<file path="src/rtl/reservation_station_pkg.sv">
// Shared sizing, entry layout and operand capture/wakeup helpers for the reservation station.
// Optional feature macro RS_AGE_SELECT_EN adds a per-entry age field for oldest-first issue.
package reservation_station_pkg;

  localparam int unsigned RS_DEPTH  = 8;
  localparam int unsigned TAG_W     = 5;
  localparam int unsigned REG_IDX_W = 5;
  localparam int unsigned PAYLOAD_W = 64;
  localparam int unsigned IDX_W     = $clog2(RS_DEPTH);
  localparam int unsigned CNT_W     = IDX_W + 1;

  // One source operand: ROB tag, ready bit, and whether the value comes from the ROB.
  typedef struct packed {
    logic [TAG_W-1:0] tag;
    logic             ready;
    logic             from_rob;
  } tag_packet_t;

  typedef struct packed {
    logic                 valid;
    logic [TAG_W-1:0]     rob_tag;
    tag_packet_t          rs1;
    tag_packet_t          rs2;
`ifdef RS_AGE_SELECT_EN
    logic [IDX_W-1:0]     age;
`endif
    logic [PAYLOAD_W-1:0] payload;
  } rs_entry_t;

  // Capture a map-table result; a same-cycle CDB hit on the tag counts as ready.
  function automatic tag_packet_t capture_operand(input logic             tag_valid,
                                                  input logic             rob_ready,
                                                  input logic [TAG_W-1:0] tag,
                                                  input logic             cdb_valid,
                                                  input logic [TAG_W-1:0] cdb_tag);
    tag_packet_t op;
    op.tag      = tag_valid ? tag : '0;
    op.from_rob = tag_valid;
    op.ready    = !tag_valid || rob_ready || (cdb_valid && (cdb_tag == tag));
    return op;
  endfunction

  function automatic tag_packet_t wake_operand(input tag_packet_t      op,
                                               input logic             cdb_valid,
                                               input logic [TAG_W-1:0] cdb_tag);
    tag_packet_t woken;
    woken = op;
    if (!op.ready && cdb_valid && (op.tag == cdb_tag)) woken.ready = 1'b1;
    return woken;
  endfunction

endpackage

</file>
<file path="src/rtl/reservation_station_psel.sv">
// Lowest-index priority selector: one-hot grant, encoded index and any-request flag.
module reservation_station_psel #(
  parameter int unsigned N = 8,
  localparam int unsigned IW = (N > 1) ? $clog2(N) : 1
) (
  input  logic [N-1:0]  req,
  output logic [N-1:0]  gnt_c,
  output logic [IW-1:0] idx_c,
  output logic          any_c
);

  always_comb begin
    logic found;
    found = 1'b0;
    gnt_c = '0;
    idx_c = '0;
    for (int unsigned i = 0; i < N; i++) begin
      if (req[i] && !found) begin
        gnt_c[i] = 1'b1;
        idx_c    = IW'(i);
        found    = 1'b1;
      end
    end
    any_c = found;
  end

endmodule

</file>
<file path="src/rtl/reservation_station.sv">
// Unified reservation station: dispatch capture, CDB wakeup and single-issue select to the FU.
// RS_AGE_SELECT_EN selects the oldest ready entry instead of the lowest-index one.
module reservation_station
  import reservation_station_pkg::*;
(
  input  logic                 clock,
  input  logic                 reset,
  input  logic                 squash,
  input  logic                 disp_valid,
  output logic                 disp_ready,
  input  logic [REG_IDX_W-1:0] disp_rs1_idx,
  input  logic [REG_IDX_W-1:0] disp_rs2_idx,
  input  logic [REG_IDX_W-1:0] disp_dest_idx,
  input  logic                 disp_dest_valid,
  input  logic [TAG_W-1:0]     disp_rob_tag,
  input  logic [PAYLOAD_W-1:0] disp_payload,
  output logic [REG_IDX_W-1:0] mt_rs1_idx,
  output logic [REG_IDX_W-1:0] mt_rs2_idx,
  output logic [REG_IDX_W-1:0] mt_dest_idx,
  output logic                 mt_dest_tag_valid,
  output logic [TAG_W-1:0]     mt_dest_tag,
  output logic                 mt_stall,
  input  logic                 mt_rs1_tag_valid,
  input  logic                 mt_rs1_ready,
  input  logic                 mt_rs2_tag_valid,
  input  logic                 mt_rs2_ready,
  input  logic [TAG_W-1:0]     mt_rs1_tag,
  input  logic [TAG_W-1:0]     mt_rs2_tag,
  input  logic                 cdb_valid,
  input  logic [TAG_W-1:0]     cdb_tag,
  output logic                 iss_valid,
  input  logic                 iss_ready,
  output logic [TAG_W-1:0]     iss_rob_tag,
  output logic [TAG_W-1:0]     iss_rs1_tag,
  output logic [TAG_W-1:0]     iss_rs2_tag,
  output logic                 iss_rs1_from_rob,
  output logic                 iss_rs2_from_rob,
  output logic [PAYLOAD_W-1:0] iss_payload,
  output logic [CNT_W-1:0]     free_count
);

  rs_entry_t            entries [RS_DEPTH];
  logic [CNT_W-1:0]     free_cnt_q;
  logic [RS_DEPTH-1:0]  free_vec;
  logic [RS_DEPTH-1:0]  ready_vec;
  logic [RS_DEPTH-1:0]  sel_req;
  logic [RS_DEPTH-1:0]  alloc_gnt;
  logic [IDX_W-1:0]     alloc_idx_unused;
  logic                 alloc_any;
  logic [RS_DEPTH-1:0]  iss_gnt;
  logic [IDX_W-1:0]     iss_idx;
  logic                 iss_any;
  logic                 accept;
  logic                 fire;
  rs_entry_t            new_entry;
  rs_entry_t            sel_entry;

  assign free_count = free_cnt_q;
  assign disp_ready = (free_cnt_q != '0);
  // Squash (and reset) block the map-table write so it never sees a dropped dispatch.
  assign accept     = disp_valid && disp_ready && alloc_any && !squash && !reset;
  assign fire       = iss_any && iss_ready;

  assign mt_rs1_idx        = disp_rs1_idx;
  assign mt_rs2_idx        = disp_rs2_idx;
  assign mt_dest_idx       = disp_dest_idx;
  assign mt_dest_tag       = disp_rob_tag;
  assign mt_dest_tag_valid = accept && disp_dest_valid;
  assign mt_stall          = !accept;

  always_comb begin
    for (int unsigned i = 0; i < RS_DEPTH; i++) begin
      free_vec[i]  = !entries[i].valid;
      ready_vec[i] = entries[i].valid && entries[i].rs1.ready && entries[i].rs2.ready;
    end
  end

`ifdef RS_AGE_SELECT_EN
  // Restrict the select to ready entries carrying the maximum age; psel breaks ties low.
  always_comb begin
    logic [IDX_W-1:0] max_age;
    max_age = '0;
    sel_req = '0;
    for (int unsigned i = 0; i < RS_DEPTH; i++) begin
      if (ready_vec[i] && (entries[i].age > max_age)) max_age = entries[i].age;
    end
    for (int unsigned i = 0; i < RS_DEPTH; i++) begin
      sel_req[i] = ready_vec[i] && (entries[i].age == max_age);
    end
  end
`else
  assign sel_req = ready_vec;
`endif

  reservation_station_psel #(.N(RS_DEPTH)) u_alloc_sel (
    .req   (free_vec),
    .gnt_c (alloc_gnt),
    .idx_c (alloc_idx_unused),
    .any_c (alloc_any)
  );

  reservation_station_psel #(.N(RS_DEPTH)) u_issue_sel (
    .req   (sel_req),
    .gnt_c (iss_gnt),
    .idx_c (iss_idx),
    .any_c (iss_any)
  );

  always_comb begin
    new_entry         = '0;
    new_entry.valid   = 1'b1;
    new_entry.rob_tag = disp_rob_tag;
    new_entry.payload = disp_payload;
    new_entry.rs1     = capture_operand(mt_rs1_tag_valid, mt_rs1_ready, mt_rs1_tag, cdb_valid, cdb_tag);
    new_entry.rs2     = capture_operand(mt_rs2_tag_valid, mt_rs2_ready, mt_rs2_tag, cdb_valid, cdb_tag);
  end

  assign sel_entry = entries[iss_idx];

  // Issue bus is zero whenever nothing is selected.
  always_comb begin
    iss_valid        = iss_any;
    iss_rob_tag      = '0;
    iss_rs1_tag      = '0;
    iss_rs2_tag      = '0;
    iss_rs1_from_rob = 1'b0;
    iss_rs2_from_rob = 1'b0;
    iss_payload      = '0;
    if (iss_any) begin
      iss_rob_tag      = sel_entry.rob_tag;
      iss_rs1_tag      = sel_entry.rs1.tag;
      iss_rs2_tag      = sel_entry.rs2.tag;
      iss_rs1_from_rob = sel_entry.rs1.from_rob;
      iss_rs2_from_rob = sel_entry.rs2.from_rob;
      iss_payload      = sel_entry.payload;
    end
  end

  always_ff @(posedge clock) begin
    if (reset || squash) begin
      for (int unsigned i = 0; i < RS_DEPTH; i++) entries[i] <= '0;
      free_cnt_q <= CNT_W'(RS_DEPTH);
    end else begin
      for (int unsigned i = 0; i < RS_DEPTH; i++) begin
        if (accept && alloc_gnt[i]) begin
          entries[i] <= new_entry;
        end else if (fire && iss_gnt[i]) begin
          entries[i].valid <= 1'b0;
        end else if (entries[i].valid) begin
          entries[i].rs1 <= wake_operand(entries[i].rs1, cdb_valid, cdb_tag);
          entries[i].rs2 <= wake_operand(entries[i].rs2, cdb_valid, cdb_tag);
`ifdef RS_AGE_SELECT_EN
          if (accept && (entries[i].age != '1)) entries[i].age <= entries[i].age + IDX_W'(1);
`endif
        end
      end
      free_cnt_q <= free_cnt_q - CNT_W'(accept) + CNT_W'(fire);
    end
  end

endmodule

</file>
<file path="config.mk">
export PLATFORM = asap7
export DESIGN_NAME = reservation_station
export DESIGN_NICKNAME = d
export VERILOG_FILES = /design/src/rtl/reservation_station_pkg.sv /design/src/rtl/reservation_station_psel.sv /design/src/rtl/reservation_station.sv
export SDC_FILE = /design/constraint.sdc
export NUM_CORES = 1
export LEC_CHECK = 0
export ABC_AREA = 1
export BUFFER_PORTS_ARGS = -buffer_cell BUFx2_ASAP7_75t_R
export CORE_MARGIN = 0.75
export CORE_UTILIZATION = 35
export CORNER = BC
export DETAILED_ROUTE_END_ITERATION = 8
export GPL_TIMING_DRIVEN = 0
export HOLD_SLACK_MARGIN = 6.0
export SYNTH_ARGS = -nofsm -noshare
export SYNTH_HDL_FRONTEND = slang
export SYNTH_HIERARCHICAL = 1
export SYNTH_MINIMUM_KEEP_SIZE = 0
export SYNTH_SLANG_ARGS = --single-unit
</file>
<file path="constraint.sdc">
# times in ps, capacitances in fF
create_clock -name clock -period 450 [get_ports clock]
set_input_delay 22.5 -clock clock [delete_from_list [all_inputs] [get_ports clock]]
set_output_delay 22.5 -clock clock [all_outputs]
set_load 1 [all_outputs]
</file>
==> impl_metrics.py, run 1 <==
metrics = {
    "sta": {
        "fin_crit_sh_pct": 96.26,
        "fin_crit_ps": 433.2,
        "worst_pin_slew_ps": 95.31,
        "setup_tns_ps": 0,
        "whs_ps": 10.05,
        "maxSlewViolCount": 0,
        "relSlewSlack_pct": 70.22,
        "hold_violations": 0,
        "setup_viol": 0,
        "finClkSkew_ps": 9.461,
        "fmax_mhz": 2309,
        "rsz0062_at_grt": "false",
    },
    "routing": {
        "route.vias.total": 35150,
        "drt_pass1_iterations": 4,
        "drt-total-wl_um": 13570,
        "via_per_inst": 7.959,
        "wl_per_cell_um": 3.073,
        "first_iter_violations": 627,
        "route.detailed.drc": 0,
        "antenna_left": 0,
    },
    "critical_path": {
        "worst-r2r-cell-count": 14,
        "rr_startpoint": "entries[1][65]$_SDFFCE_PN0P_",
        "crit_arrival_ps": 411,
        "r2r_end": "free_count[1]$_SDFF_PP0_",
        "critical_path.cell_chain": "NOR3x1, NOR2x2, NAND3x2, NOR3x2, NAND3x2, NAND2x1, BUFx3, BUFx4f, BUFx2, AO21x1, AO21x1, AND3x1, NOR2x1, BUFx2",
        "crit_type": "reg2out",
        "cp_max_fo": 10,
        "startpoint_type": "flip-flop",
        "path_buf_inv": 4,
        "critPathCaptureType": "primary output",
        "max_stage_delay_ps": 45,
        "crit_family": "simple AND/OR/NAND/NOR gates",
        "worstPathRequired_ps": 428,
        "rrSetupSlack_ps": 77,
        "crit_slowest_cell": "DFFHQNx1",
    },
    "job": {
        "cap_violations": 0,
    },
    "grt": {
        "grt-ovfl-total": 0,
        "grt_max_degree": 26,
        "grt_pass1_wl_um": 19270,
        "grt_pass1_vias": 31000,
        "grt_use_total_pct": 11.00,
    },
    "layout": {
        "area_delta_synth_final_pct": 15.77,
        "antenna_cells": 0,
        "fillers": 6522,
        "drive_gt1_share_pct": 28.75,
        "fin_nets": 4163,
        "design_area_sq_um": 537.2,
    },
    "worst_hold_path": {
        "min_path_cells": 6,
        "min_from": "disp_payload[25]",
        "holdPathEnd": "entries[7][25]$_DFFE_PP_",
        "min_path_type": "in2reg",
    },
    "clock_tree": {
        "htreeDepth": 2,
        "insertion_delay_ps": 78,
        "path_clk_slew_ps": 18,
        "cts.sinks": 676,
        "cts_made_buffers": 37,
        "cts_max_path_buffers": 3,
        "cts_tree": "done",
        "clk_root_buffer_cell": "BUFx8",
    },
    "die": {
        "dieHeight_um": 37.91,
        "die_area_sq_mm": 0.001437,
        "core_sq_mm": 0.001317,
        "dieWidth_um": 37.91,
        "rows": 134,
        "initial_utilization_pct": 35.24,
        "io_pins": 219,
    },
    "placement": {
        "portBuffers": 198,
        "dpl.hpwl_um": 9717,
        "gp_congestion": 0.5929,
        "dpl-instance-area_sq_um": 488.2,
    },
    "synthesis": {
        "syn-num-nets": 3531,
        "netlist_area_sq_um": 464.0,
        "synthesis.instances": 3420,
        "yosys_warnings": 34,
        "avgSynthCellArea_sq_um": 0.1357,
    },
    "power": {
        "p_total_uw": 4573,
        "leakage_uw": 0.3425,
        "powerDensity_mw_per_mm2": 8514,
        "peakVddDrop_v": 0.004136,
    },
    "outcome": {
        "status": "finished, final reports clean",
    },
}
## how the worst max path moves through the flow
stage                            startpoint                        to  slack, ps  cells past startpoint
2_1_floorplan  entries[0][83]$_SDFFCE_PN0P_  free_count[1]$_SDFF_PP0_        110                     13
3_3_place_gp   entries[0][83]$_SDFFCE_PN0P_            iss_rs2_tag[4]       -0.6                     15
3_5_place_dp   entries[0][83]$_SDFFCE_PN0P_            iss_rs2_tag[4]         -3                     15
4_1_cts        entries[0][83]$_SDFFCE_PN0P_            iss_rs2_tag[1]       0.09                     16
5_1_grt        entries[1][65]$_SDFFCE_PN0P_           iss_payload[52]        0.2                     16
6_report       entries[1][65]$_SDFFCE_PN0P_            iss_payload[2]         17                     14
## cell type report
type                    count  area (sq um)  area share (%)
plain buffers             314         27.83           5.182
clock buffers              53         14.76           2.747
clock inverters            14         1.881          0.3501
inverters                 285         12.85           2.391
multi-input cells        2145         229.2           42.66
flip-flops and latches    676         197.2           36.71
well taps                 336         9.798           1.824
repair buffers            593         43.70           8.135
## power by group
part	internal, uW	switching, uW
clock	949	877
combinational	176	229
sequential	2310	29.8
total	3440	1140
## metrics by stage
stage / setup WS (ps) / instances / utilization (%)
final: 16.85 / 4416 / 40.79
after global routing: 0.2014 / 4416 / 40.79
after CTS: 0.08948 / 4400 / 40.50
after detailed placement: -3.008 / 3954 / 37.08
after global placement: -0.6032 / 3954 / 37.08
after floorplan: 110.3 / 3420 / -
## registers in the layout (all words and copies together), names as in the netlist
| name | count |
|---|---|
| entries | 672 |
| free_count | 4 |
## placed cells by master, fill, tap and decap left out, types with 57 or more instances in the layout
| master | instances |
|---|---|
| AND2x2 | 93 |
| AND3x1 | 89 |
| AO21x1 | 796 |
| AO22x1 | 155 |
| BUFx2 | 785 |
| BUFx3 | 57 |
| DFFHQNx1 | 671 |
| INVx1 | 273 |
| NAND2x1 | 138 |
| NOR2x1 | 239 |
| OAI21x1 | 112 |
| OAI22x1 | 362 |
## tightest hold or removal path, delay by kind of cell
| kind | cells | cell delay (ps) |
|---|---|---|
| compound gates | 1 | 13 |
| buf+inv | 4 | 50 |
| simple gates | 1 | 14 |
## repair_timing
item,in CTS,in global routing
setup endpoints to repair,81,81
pin swaps,1,5
endpoints found under the hold margin,663,1
resized for setup,37,86
hold buffers,374,1
cloned,0,4
setup buffers,5,11
## routing by layer
layer	global-route usage [%]	up-vias	routed length (um)
M7	0	-	0
M6	0	0	0
M5	1.385	0	236
M4	2.678	208	1349
M3	21.82	2103	6394
M2	27.65	19730	5591
M1	-	13100	-
Power figures use the tool's default switching activity.
==> run 2, diff against run 1 <==
--- a/config.mk
+++ b/config.mk
@@ -7,12 +7,16 @@
 export LEC_CHECK = 0
 export ABC_AREA = 1
 export BUFFER_PORTS_ARGS = -buffer_cell BUFx2_ASAP7_75t_R
+export CELL_PAD_IN_SITES_DETAIL_PLACEMENT = 0
+export CELL_PAD_IN_SITES_GLOBAL_PLACEMENT = 1
 export CORE_MARGIN = 0.75
 export CORE_UTILIZATION = 35
 export CORNER = BC
 export DETAILED_ROUTE_END_ITERATION = 8
 export GPL_TIMING_DRIVEN = 0
 export HOLD_SLACK_MARGIN = 6.0
+export PLACE_DENSITY_LB_ADDON = 0.1
+export RECOVER_POWER = 25
 export SYNTH_ARGS = -nofsm -noshare
 export SYNTH_HDL_FRONTEND = slang
 export SYNTH_HIERARCHICAL = 1
==> run 2 against run 1 <==
  * Sequential power about the same
  * Routed wire length increased by 11%
  * Hold slack improved by 2.0 ps
  * Clock skew down 0.62 ps
  * Global-route usage rose by 1.1 points
  * Largest cell class unchanged
  * Largest power group unchanged
==> impl_metrics.py, run 2 (same netlist as run 1, synthesis figures left out) <==
metrics = {
    "power": {
        "powerDensity_mw_per_mm2": 8696,
        "leakage_uw": 0.3398,
        "peakVddDrop_v": 0.003838,
    },
    "layout": {
        "final-seq-area_sq_um": 197.2,
        "largest_register_ffs": 672,
        "final_common_cell": "BUFx2",
        "multi_input_area_sq_um": 228.3,
        "area_delta_synth_final_pct": 15.87,
        "top_register": "entries",
        "fin_nets": 4199,
        "drive_gt1_share_pct": 29.14,
        "antenna_cells": 0,
        "final_cell_mix": "BUFx2, AO21x1, DFFHQNx1",
        "fillers": 6882,
        "utilization_pct": 40.83,
    },
    "sta": {
        "fin_crit_ps": 434.9,
        "rsz0062_at_grt": "false",
        "fin_ws_ps": 15.15,
        "fmax_mhz": 2300,
        "setup_viol": 0,
        "setup_tns_ps": 0,
        "worst_pin_slew_ps": 109.2,
        "maxSlewViolCount": 0,
        "whs_ps": 12.03,
        "relSlewSlack_pct": 65.88,
        "finClkSkew_ps": 8.842,
        "fin_crit_sh_pct": 96.63,
        "hold_violations": 0,
    },
    "critical_path": {
        "crit_family": "simple AND/OR/NAND/NOR gates",
        "critical-path-top-cell-by-count": "BUFx2",
        "crit_type": "reg2reg",
        "max_stage_delay_ps": 47,
        "critical_path.cell_chain": "BUFx2, NOR2x1, NAND3x1, NOR3x1, NAND3x1, AND2x2, NAND2x1, NOR2x1, BUFx2, NAND2x1, BUFx2, AND2x2, INVx2, BUFx2, OAI22x1",
        "worstPathRequired_ps": 519,
        "path_buf_inv": 5,
        "crit_arrival_ps": 504,
        "cp_max_fo": 10,
        "startpoint_type": "flip-flop",
        "critPathCaptureType": "flip-flop",
        "crit_slowest_cell": "DFFHQNx2",
        "startpoint": "entries[0][83]$_SDFFCE_PN0P_",
        "rr_startpoint": "entries[0][83]$_SDFFCE_PN0P_",
    },
    "routing": {
        "wl_per_cell_um": 3.370,
        "route.m3.wl_um": 6959,
        "wl_m4_um": 810,
        "antenna_left": 0,
        "dr.max_layer_used": "M6",
        "wl_m2_um": 7005,
        "drt-total-wl_um": 15000,
        "route.detailed.drc": 0,
        "first_iter_violations": 556,
        "route.vias.total": 35650,
        "via_per_inst": 8.010,
        "drt_pass1_iterations": 4,
    },
    "outcome": {
        "status": "finished, final reports clean",
    },
    "clock_tree": {
        "clk_root_buffer_cell": "BUFx8",
        "cts_tree": "done",
        "cts.sinks": 676,
        "path_clk_slew_ps": 17,
        "cts_max_path_buffers": 3,
        "cts_made_buffers": 40,
        "insertion_delay_ps": 78,
        "htreeDepth": 2,
    },
    "die": {
        "dieHeight_um": 37.91,
        "dieWidth_um": 37.91,
        "initial_utilization_pct": 35.24,
        "rows": 134,
        "io_pins": 219,
        "core_sq_mm": 0.001317,
        "die_area_sq_mm": 0.001437,
    },
    "worst_hold_path": {
        "min_from": "disp_payload[47]",
        "min_path_type": "in2reg",
    },
    "grt": {
        "grt_max_degree": 24,
        "grt_pass1_vias": 30930,
        "grt_pass1_wl_um": 20750,
        "grt_use_total_pct": 12.14,
        "grt-ovfl-total": 0,
    },
    "job": {
        "cap_violations": 0,
    },
    "placement": {
        "dp_worst_setup_slack_ps": -7.808,
        "gp_congestion": 0.5778,
        "dpl.hpwl_um": 10460,
        "portBuffers": 198,
    },
}
==> run 2: per-layer routing <==
metal,global-route usage [%],vias to the layer above
M7,0,-
M6,0,0
M5,1.352,2
M4,1.775,203
M3,23.70,1549
M2,32.22,20720
M1,-,13170
==> run 2: power breakdown <==
group          leakage (uW)  total, uW  internal, uW  switching (uW)
sequential            0.111       2350          2320            29.8
combinational         0.212        416           178             237
clock                0.0169       1910          1050             868
==> run 2: repair_timing <==
item / 4_1_cts / 5_1_grt
setup buffers: 6 / 10
hold buffers: 410 / 2
resized for setup: 49 / 40
pin swaps: 2 / 6
endpoints found under the setup margin: 81 / 81
hold endpoints to repair: 663 / 2
==> run 2: through the flow <==
step | total power [uW] | cell area (sq um) | cells
final | 4675 | 537.6 | 4451
after global routing | 4765 | 537.6 | 4451
after CTS | 4694 | 536.9 | 4439
after detailed placement | 2776 | 488.2 | 3954
after global placement | 2776 | 488.2 | 3954
after floorplan | 2682 | 464.0 | 3420
==> run 2: final cells by class <==
cell class | instances | area share [%]
inverter | 285 | 2.376
buffer | 314 | 4.882
timing repair buffer | 626 | 8.527
clock inverter | 8 | 0.1709
sequential | 676 | 36.68
multi-input combinational | 2145 | 42.46
clock buffer | 61 | 3.078
tap | 336 | 1.822
==> run 2: worst register-to-register path, stage delays in order (launching register included) <==
cell and delay, ps:
DFFHQNx2 47, BUFx2 23, NOR2x1 17, NAND3x1 26, NOR3x1 32, NAND3x1 22
AND2x2 18, NAND2x1 9, NOR2x1 22, BUFx2 36, NAND2x1 9, BUFx2 30
AND2x2 32, INVx2 25, BUFx2 53, OAI22x1 25
==> run 2: path summary, 6_finish.rpt <==
kind	to	slack, ps	cells past startpoint
max	entries[1][79]$_SDFFCE_PN0P_	15	15
min	entries[6][47]$_DFFE_PP_	12	6
max reg2reg	entries[1][79]$_SDFFCE_PN0P_	15	15
min reg2reg	entries[0][39]$_SDFFCE_PN0P_	34	1
